## src/rtl/toeplitz_pkg.sv

```systemverilog
// Shared constants for the Toeplitz extractor and its output serializer.
// Both sides read them from here so their block and word widths always agree.
package toeplitz_pkg;

    localparam int BS     = 8;     // raw sample width fed to the extractor
    localparam int N      = 256;   // raw input bits consumed per extraction
    localparam int L      = 128;   // extracted block width
    localparam int W      = 32;    // serializer output word width
    localparam int DROP_W = 16;    // width of the saturating drop counter

    function automatic int words_per_block(input int l, input int w);
        return l / w;
    endfunction

endpackage

```

## src/rtl/toeplitz_blkfifo.sv

```systemverilog
// DEPTH x L synchronous block FIFO with a combinational head view.
// The caller never pushes into a full FIFO unless it pops in the same cycle.
module toeplitz_blkfifo #(
    parameter int L     = toeplitz_pkg::L,
    parameter int DEPTH = 2
) (
    input  logic                     clk,
    input  logic                     reset,
    input  logic                     push,
    input  logic [L-1:0]             din,
    input  logic                     pop,
    output logic [L-1:0]             head,
    output logic                     full,
    output logic                     empty,
    output logic [$clog2(DEPTH):0]   level
);
    import toeplitz_pkg::*;

    localparam int PTR_W = $clog2(DEPTH);
    localparam int LVL_W = PTR_W + 1;

    logic [L-1:0]     mem [DEPTH];
    logic [PTR_W-1:0] rd_ptr;
    logic [PTR_W-1:0] wr_ptr;
    logic [LVL_W-1:0] count;

    // Storage carries no reset; the pointers alone decide what is valid.
    always_ff @(posedge clk) begin
        if (push) begin
            mem[wr_ptr] <= din;
        end
    end

    // DEPTH is a power of two, so plain pointer overflow gives the modulo wrap.
    always_ff @(posedge clk) begin
        if (reset) begin
            rd_ptr <= '0;
            wr_ptr <= '0;
            count  <= '0;
        end else begin
            if (push) begin
                wr_ptr <= wr_ptr + 1'b1;
            end
            if (pop) begin
                rd_ptr <= rd_ptr + 1'b1;
            end
            case ({push, pop})
                2'b10:   count <= count + 1'b1;
                2'b01:   count <= count - 1'b1;
                default: count <= count;
            endcase
        end
    end

    assign head  = mem[rd_ptr];
    assign full  = (count == LVL_W'(DEPTH));
    assign empty = (count == '0);
    assign level = count;

endmodule

```

## src/rtl/toeplitz_serializer.sv

```systemverilog
// Buffers extracted L-bit blocks and streams them out LSB-first as W-bit words
// with valid/ready handshaking; blocks arriving into a full buffer are dropped and counted.
module toeplitz_serializer #(
    parameter int L     = toeplitz_pkg::L,
    parameter int W     = toeplitz_pkg::W,
    parameter int DEPTH = 2
) (
    input  logic                              clk,
    input  logic                              reset,
    input  logic [L-1:0]                      q,
    input  logic                              qstrobe,
    output logic [W-1:0]                      dout,
    output logic                              dvalid,
    input  logic                              dready,
    output logic                              overflow,
    output logic [toeplitz_pkg::DROP_W-1:0]   drop_count,
    output logic [$clog2(DEPTH):0]            level
);
    import toeplitz_pkg::*;

    localparam int WORDS = words_per_block(L, W);
    localparam int IDX_W = (WORDS > 1) ? $clog2(WORDS) : 1;

    if ((L % W) != 0) begin : g_bad_width
        $error("toeplitz_serializer: L must be an integer multiple of W");
    end
    if ((DEPTH < 2) || ((DEPTH & (DEPTH - 1)) != 0)) begin : g_bad_depth
        $error("toeplitz_serializer: DEPTH must be a power of two and at least 2");
    end

    logic [L-1:0]     head;
    logic             full;
    logic             empty;
    logic [IDX_W-1:0] word_idx;
    logic [W-1:0]     words [WORDS];
    logic             xfer;
    logic             last_word;
    logic             pop;
    logic             push;
    logic             drop;

    assign dvalid    = !empty;
    assign xfer      = dvalid && dready;
    assign last_word = (word_idx == IDX_W'(WORDS - 1));
    assign pop       = xfer && last_word;
    // A pop frees a slot in the same cycle, so a full buffer still accepts then.
    assign push      = qstrobe && (!full || pop);
    assign drop      = qstrobe && full && !pop;

    toeplitz_blkfifo #(
        .L     (L),
        .DEPTH (DEPTH)
    ) u_fifo (
        .clk   (clk),
        .reset (reset),
        .push  (push),
        .din   (q),
        .pop   (pop),
        .head  (head),
        .full  (full),
        .empty (empty),
        .level (level)
    );

    for (genvar k = 0; k < WORDS; k++) begin : g_words
        assign words[k] = head[k*W +: W];
    end

    assign dout = dvalid ? words[word_idx] : '0;

    always_ff @(posedge clk) begin
        if (reset) begin
            word_idx <= '0;
        end else if (xfer) begin
            word_idx <= last_word ? '0 : word_idx + 1'b1;
        end
    end

    always_ff @(posedge clk) begin
        if (reset) begin
            overflow   <= 1'b0;
            drop_count <= '0;
        end else if (drop) begin
            overflow <= 1'b1;
            if (drop_count != '1) begin
                drop_count <= drop_count + 1'b1;
            end
        end
    end

endmodule
```

## config.mk

```make
export PLATFORM = asap7
export DESIGN_NAME = toeplitz_serializer
export DESIGN_NICKNAME = d
export VERILOG_FILES = /design/src/rtl/toeplitz_pkg.sv /design/src/rtl/toeplitz_blkfifo.sv /design/src/rtl/toeplitz_serializer.sv
export SDC_FILE = /design/constraint.sdc
export NUM_CORES = 1
export LEC_CHECK = 0
export ABC_AREA = 0
export BUFFER_PORTS_ARGS = -buffer_cell BUFx2_ASAP7_75t_R
export CAP_MARGIN = 20
export CORE_ASPECT_RATIO = 0.75
export CORE_MARGIN = 1.2
export CORE_UTILIZATION = 53
export CORNER = BC
export DETAILED_ROUTE_END_ITERATION = 7
export HOLD_SLACK_MARGIN = 10.0
export PLACE_DENSITY = 0.78
export SETUP_SLACK_MARGIN = 30.0
export SYNTH_ARGS = -nofsm -noshare
export SYNTH_HDL_FRONTEND = slang
export SYNTH_SLANG_ARGS = --single-unit
```

## constraint.sdc

```tcl
# times in ps, capacitances in fF
create_clock -name clk -period 190 [get_ports clk]
set_input_delay 28.5 -clock clk [delete_from_list [all_inputs] [get_ports clk]]
set_output_delay 28.5 -clock clk [all_outputs]
set_load 1 [all_outputs]
```

==> summary.md, run 1 <==
| Metric | Value |
|---|---|
| Sequential share of the synthesized area | 0.434 |
| Util after Layout | 0.806 |
| Share of cells above drive strength 1 | 0.556 |
| Arrival @ worst endpoint | 254 ps |
| Layout net count | 2300 |
| Syn_area_per_cell | 0.125 sq um |
| Req. time, crit path | 162 ps |
| Leak | 194 nW |
| Post-route ant nets | 0 |
| Final Wtd Congestion | 0.557 |
| Synthesized cell area | 188 sq um |
| CTS tree | built |
| Detailed Place HPWL | 3.05 mm |
| Initial Util | 0.544 |
| Synth-to-layout area growth | 48.1% |
| Yosys cell types | 31 |
| Fillers | 1336 |
| Area of the multi-input gates | 105 sq um |
| Drt first pass iters | 5 |
| Residual DRC | 0 |
| Failing checks | setup timing |
| Syn. warnings | 1 |
| Main combinational cell family by area after synthesis | simple AND/OR/NAND/NOR gates |
| Final worst-path cycle share | 1.48 |
| Commonest non-fill, non-tap cells in the layout | BUFx2 (564), DFFHQNx1 (277), AO21x1 (265) |
| Simple-gate share of the synthesized area | 0.255 |
| Die Wd | 24.2 um |
| Diode count | 0 |
| Clock sink total | 280 |
| Gate Count Post-Synth | 1505 |
| Tightest Pin Transition | 81.5 ps |
| Max-cap viol count | 0 |
| Minimum clock period after layout | 282 ps |
| Largest net degree at the start of global routing | 33 |
| Vias | 16446 |
| Worst IR Drop VDD | 0.0205 V |
| CTS Root Cell | BUFx8 |
| CTS H-tree lvls | 1 |
| Avg Vias per Cell | 7.17 |
| HP Class | in2reg |
| # rows | 59 |
| Vias in the first global route | 15581 |
| Worst Setup Path Type | reg2out |
| Clock Skews | 7.79 ps |
| Crit path launch type | flop |
| Slew HR | 0.745 |
| Yosys reg bits | 280 |
| Total die area | 452 sq um |
| Fmax | 3540 MHz |
| Ports | 184 |
| Initial DRC count | 384 |
| Final WS setup | -92.1 ps |
| PwrDens | 29200 nW/um^2 |
| Commonest non-fill, non-tap cell in the layout | BUFx2 |
| Compound-Gate Fraction of Synth Area | 0.216 |
| Max Buffers Root-to-Sink | 3 |
| Post-Syn Nets | 1637 |
| Core ar. | 346 sq um |
| Overall die height | 18.7 um |
| Hold WS | 11.7 ps |
| Register area | 81.7 sq um |
| Crit-path max FO | 19 |
| Worst-path clk slew | 20 ps |
| Fin. Hold Viols | 0 |
| Wirelength, routed | 5.23 mm |
| Status | finished with violations |
| First-pass GRT wire length | 7.98 mm |
| Clock Latency Late Sink | 65 ps |
| Port bufs | 183 |
| Crit. End Element | primary output |
| # setup viols final | 297 |
| Clock buffer count from CTS | 15 |
| GRT overflow | 0 |
| Post-synthesis xor/xnor area fraction | 0.00341 |
| WL per Instance | 2.28 um |
| Gr usage total | 0.136 |
| RSZ-0062 raised after global routing | true |
| Adder-cell area share of the yosys netlist | 0 |
| Max-slew violations | 0 |
-- per-layer routing --
| layer | global-route usage | wire (um) | up-vias |
|---|---|---|---|
| M1 | - | - | 6276 |
| M3 | 0.310 | 2770 | 1125 |
| M5 | 0.0256 | 176 | 0 |
| M4 | 0.0270 | 532 | 157 |
| M6 | 0 | 0 | 0 |
| M7 | 0 | 0 | - |
| M2 | 0.292 | 1750 | 8888 |
-- sequential cells by signal (all words and copies together) (netlist names), named ones only --
signal / cells
u_fifo.wr_ptr: 1
u_fifo.rd_ptr: 1
u_fifo.level: 2
drop_count: 16
overflow: 1
u_fifo.mem: 256
word_idx: 2
-- synth_stat cells --
| cell | n | share of area |
|---|---|---|
| OR4x2 | 1 | 0.00062 |
| OR2x2 | 1 | 0.00046 |
| AND2x2 | 8 | 0.0037 |
| INVx2 | 2 | 0.00062 |
| OR3x1 | 72 | 0.033 |
| OR3x2 | 1 | 0.00054 |
| NOR3x1 | 1 | 0.00085 |
| AND5x1 | 1 | 0.00062 |
| AOI21x1 | 4 | 0.0025 |
| NAND3x1 | 4 | 0.0034 |
| OA211x2 | 131 | 0.081 |
| AO21x1 | 265 | 0.12 |
| OR4x1 | 3 | 0.0016 |
| XOR2x2 | 2 | 0.0017 |
| OAI21x1 | 1 | 0.00062 |
| AOI211x1 | 1 | 0.00093 |
| BUFx2 | 74 | 0.029 |
| BUFx6f | 28 | 0.022 |
| INVx1 | 150 | 0.035 |
| AOI221x1 | 3 | 0.0033 |
| XNOR2x2 | 2 | 0.0017 |
| AND3x1 | 43 | 0.020 |
| OR5x1 | 1 | 0.00062 |
| DFFHQNx1 | 280 | 0.43 |
| AND4x1 | 5 | 0.0027 |
| NAND2x1 | 134 | 0.062 |
| AO31x2 | 1 | 0.0012 |
| AND3x2 | 2 | 0.0011 |
| NOR2x1 | 264 | 0.12 |
| BUFx3 | 14 | 0.0065 |
| OA21x2 | 6 | 0.0033 |
-- critical path: stages, from the launching register on --
cell and delay (ps):
DFFHQNx3 53, BUFx12f 20, BUFx12f 21, NAND2x1 8, OA211x2 26, OR3x1 23, AND3x1 14, BUFx2 14
-- metrics by stage --
stage | setup slack, ps | cells | cell area, sq um | total power [W] | setup TNS [ps]
6_report | -92.1 | 2293 | 279 | 0.00813 | -6495
5_1_grt | -98.8 | 2293 | 279 | 0.00832 | -7087
4_1_cts | -85.2 | 2280 | 276 | 0.00806 | -5359
3_5_place_dp | -17.1 | 1797 | 223 | 0.00609 | -1997
3_3_place_gp | -16.9 | 1797 | 223 | 0.00604 | -1714
2_1_floorplan | -7.28 | 1505 | 209 | 0.00585 | -7.28
-- cell families (layout without fill, tap and decap cells) --
group	count (synthesis)	in the layout
simple gates	541	541
compound gates	412	412
flops	280	280
buf+inv	268	938
xor+xnor	4	4
-- path summary, 6_finish.rpt --
path,from,end,slack [ps],depth (start not counted)
max,flop,dout[10],-92,7
min,q[84],u_fifo.mem[1][84],12,5
max reg2reg,word_idx[0],u_fifo.mem[1][33],-25,8
min reg2reg,overflow,overflow,37,1
-- cell type report --
class                   instances  share of cell area
clock buffers                  19              0.0180
well taps                     118              0.0123
flip-flops and latches        280               0.293
multi-input cells             957               0.375
clock inverters                 5             0.00146
inverters                     152              0.0242
repair buffers                762               0.276
-- report_power, final --
part	switching [W]	total [W]	internal [W]
registers	0.000661	0.00383	0.00317
logic	0.00105	0.00276	0.00170
clock network	0.000789	0.00154	0.000754
-- timing repair --
action,4_1_cts,5_1_grt
setup buffers,22,4
endpoints found under the setup margin,328,329
hold buffers,381,6
hold endpoints to repair,270,13
gates cloned,56,3
pin swaps,24,5
gates resized for setup,202,32
Note: power is estimated with default switching activity, not from simulation.
==> inputs of run 2 (changes only) <==
--- a/config.mk
+++ b/config.mk
@@ -5,11 +5,11 @@
 export SDC_FILE = /design/constraint.sdc
 export NUM_CORES = 1
 export LEC_CHECK = 0
-export ABC_AREA = 0
+export ABC_AREA = 1
 export BUFFER_PORTS_ARGS = -buffer_cell BUFx2_ASAP7_75t_R
 export CAP_MARGIN = 20
 export CORE_ASPECT_RATIO = 0.75
-export CORE_MARGIN = 1.2
+export CORE_MARGIN = 0.5
 export CORE_UTILIZATION = 53
 export CORNER = BC
 export DETAILED_ROUTE_END_ITERATION = 7
==> summary.md, run 2 <==
| Metric | Value |
|---|---|
| Ports | 184 |
| Crit path launch type | flop |
| Final worst-path cycle share | 1.49 |
| Sequential share of the synthesized area | 0.427 |
| Most frequent CP cell | AO21x1 |
| Largest net degree at the start of global routing | 40 |
| Top cell type's share of synthesized area | 0.427 |
| Crit. End Element | primary output |
| Synth-to-layout area growth | 44.9% |
| Largest stage delay, worst path | 40 ps |
| Vias | 16648 |
| Core ar. | 354 sq um |
| Top_reg_cell synth | DFFHQNx1 |
| Post-synthesis xor/xnor area fraction | 0.00755 |
| Gr usage total | 0.162 |
| Detailed Place HPWL | 3.31 mm |
| Tightest Pin Transition | 102 ps |
| Clock buffer count from CTS | 15 |
| Post-route ant nets | 0 |
| Status | finished with violations |
| Syn. warnings | 1 |
| Async S/R FF share, synth | 0 |
| Max Buffers Root-to-Sink | 3 |
| Slew HR | 0.680 |
| Worst-path clk slew | 18 ps |
| # setup viols final | 306 |
| Yosys reg bits | 280 |
| Initial DRC count | 407 |
| Largest register FFs | 256 |
| Wirelength, routed | 5.87 mm |
| Family with the most delay on the worst path | compound AO/OA/AOI/OAI gates |
| Fin. Hold Viols | 0 |
| HP Class | in2reg |
| Layout net count | 2231 |
| Initial Util | 0.540 |
| Top Registers | u_fifo.mem x256, drop_count x16 |
| Final WS setup | -93.9 ps |
| Synth area leaders | DFFHQNx1 (43%), AO21x1 (19%), NOR2x1 (8.4%), NOR2x2 (7.9%), AO21x2 (6.4%) |
| Max-cap viol count | 0 |
| Share of cells above drive strength 1 | 0.606 |
| Yosys cell types | 26 |
| Cells along the critical path | BUFx3, BUFx10, AO21x1, AO21x1, AOI21x1, OA21x2, BUFx2 |
| WL per Instance | 2.63 um |
| Simple-gate share of the synthesized area | 0.202 |
| CP bufs+invs | 3 |
| Overall die height | 17.5 um |
| Commonest non-fill, non-tap cells in the layout | BUFx2 (535), AO21x1 (408), DFFHQNx1 (277) |
| Die Wd | 22.9 um |
| Avg Vias per Cell | 7.48 |
| Drt first pass iters | 4 |
| CP max-delay cell | DFFHQNx1 |
| Worst Setup Path Type | reg2out |
| PwrDens | 28300 nW/um^2 |
| Worst IR Drop VDD | 0.0163 V |
| CTS tree | built |
| Minimum clock period after layout | 284 ps |
| # rows | 60 |
| Max-slew violations | 0 |
| Post-Syn Nets | 1540 |
| GRT overflow | 0 |
| Leak | 192 nW |
| Crit-path max FO | 33 |
| Count leader, synth | AO21x1 |
| Gate Count Post-Synth | 1408 |
| Arrival @ worst endpoint | 255 ps |
| Diode count | 0 |
| Residual DRC | 0 |
| Final Wtd Congestion | 0.573 |
| Main combinational cell family by area after synthesis | compound AO/OA/AOI/OAI gates |
| Clock Skews | 4.03 ps |
| Adder-cell area share of the yosys netlist | 0 |
| Failing checks | setup timing |
| Synthesized cell area | 191 sq um |
| Hold WS | 11.4 ps |
| Compound-Gate Fraction of Synth Area | 0.298 |
| Fmax | 3520 MHz |
| RSZ-0062 raised after global routing | true |
| Port bufs | 183 |
| Vias in the first global route | 15043 |
| Largest area contributor in the netlist | DFFHQNx1 |
| CTS H-tree lvls | 1 |
| CTS Root Cell | BUFx8 |
| Syn_area_per_cell | 0.136 sq um |
| First-pass GRT wire length | 8.21 mm |
| Clock sink total | 280 |
| Total die area | 400 sq um |
| Commonest non-fill, non-tap cell in the layout | BUFx2 |
| Synth top cells by count | AO21x1 (412), DFFHQNx1 (280), NOR2x1 (183) |
| Req. time, crit path | 162 ps |
| Clock Latency Late Sink | 63 ps |
| Util after Layout | 0.783 |
| Biggest register | u_fifo.mem |
[run 2: cell count changes after synthesis, moves of 81 or more]
cell	change
NOR2x1	-81
AO21x1	+147
OA211x2	-130
NOR2x2	+103
INVx1	-116
NAND2x1	-87
AO21x2	+120
[run 2: metrics by stage]
stage                     cell area, sq um  total power, W  setup TNS [ps]  worst slack [ps]  instances
final                                  277         0.00785          -14305             -93.9       2227
after global routing                   277         0.00797          -15860             -92.5       2227
after CTS                              271         0.00766          -11673             -77.8       2186
after detailed placement               212         0.00547           -3817             -20.3       1706
after global placement                 212         0.00544           -2655             -15.7       1706
after floorplan                        195         0.00518           -1619             -8.51       1408
[run 2: area by class of cell]
| class | instances | area, sq um |
|---|---|---|
| multi-input combinational | 985 | 107 |
| sequential | 280 | 81.7 |
| timing repair buffer | 781 | 77.1 |
| fill | 1329 | 77.0 |
| clock buffer | 23 | 5.66 |
| tap | 120 | 3.50 |
| inverter | 36 | 2.01 |
| clock inverter | 2 | 0.233 |
[run 2: cells by family (layout without fill, tap and decap cells)]
group / after synthesis / in the layout
flops: 280 / 280
simple gates: 368 / 368
buf+inv: 143 / 842
xor+xnor: 9 / 9
compound gates: 608 / 608
[run 2: worst reg2reg max path: cells and delay by family (launching register included)]
kind | cells | stage delay (ps)
simple gates | 4 | 62
compound gates | 2 | 23
flops | 1 | 43
buf+inv | 6 | 106
[run 2: what timing repair did]
action | CTS | global route
endpoints found under the hold margin | 280 | 42
pin swaps | 30 | 17
hold buffers | 365 | 24
endpoints found under the setup margin | 327 | 327
gates resized for setup | 363 | 59
setup buffers | 38 | 15
gates cloned | 52 | 2
[run 2: path summary, 6_finish.rpt]
check,startpoint,to,slack [ps],cells past startpoint
setup reg to reg,word_idx[1],u_fifo.mem[0][78],-52,12
hold / removal,q[43],u_fifo.mem[0][43],11,5
hold reg to reg,overflow,overflow,47,2
setup / recovery,word_idx[0],dout[4],-94,7
[run 2: power breakdown]
group | switching, W | internal, W | total, W
registers | 0.000586 | 0.00308 | 0.00366
logic | 0.000989 | 0.00156 | 0.00255
clock network | 0.000801 | 0.000828 | 0.00163
[run 2: routing by layer]
layer  track usage  wire [um]
M2           0.391       1920
M7               0          0
M5          0.0231        141
M3           0.326       2910
M4          0.0522        892
M6               0          2
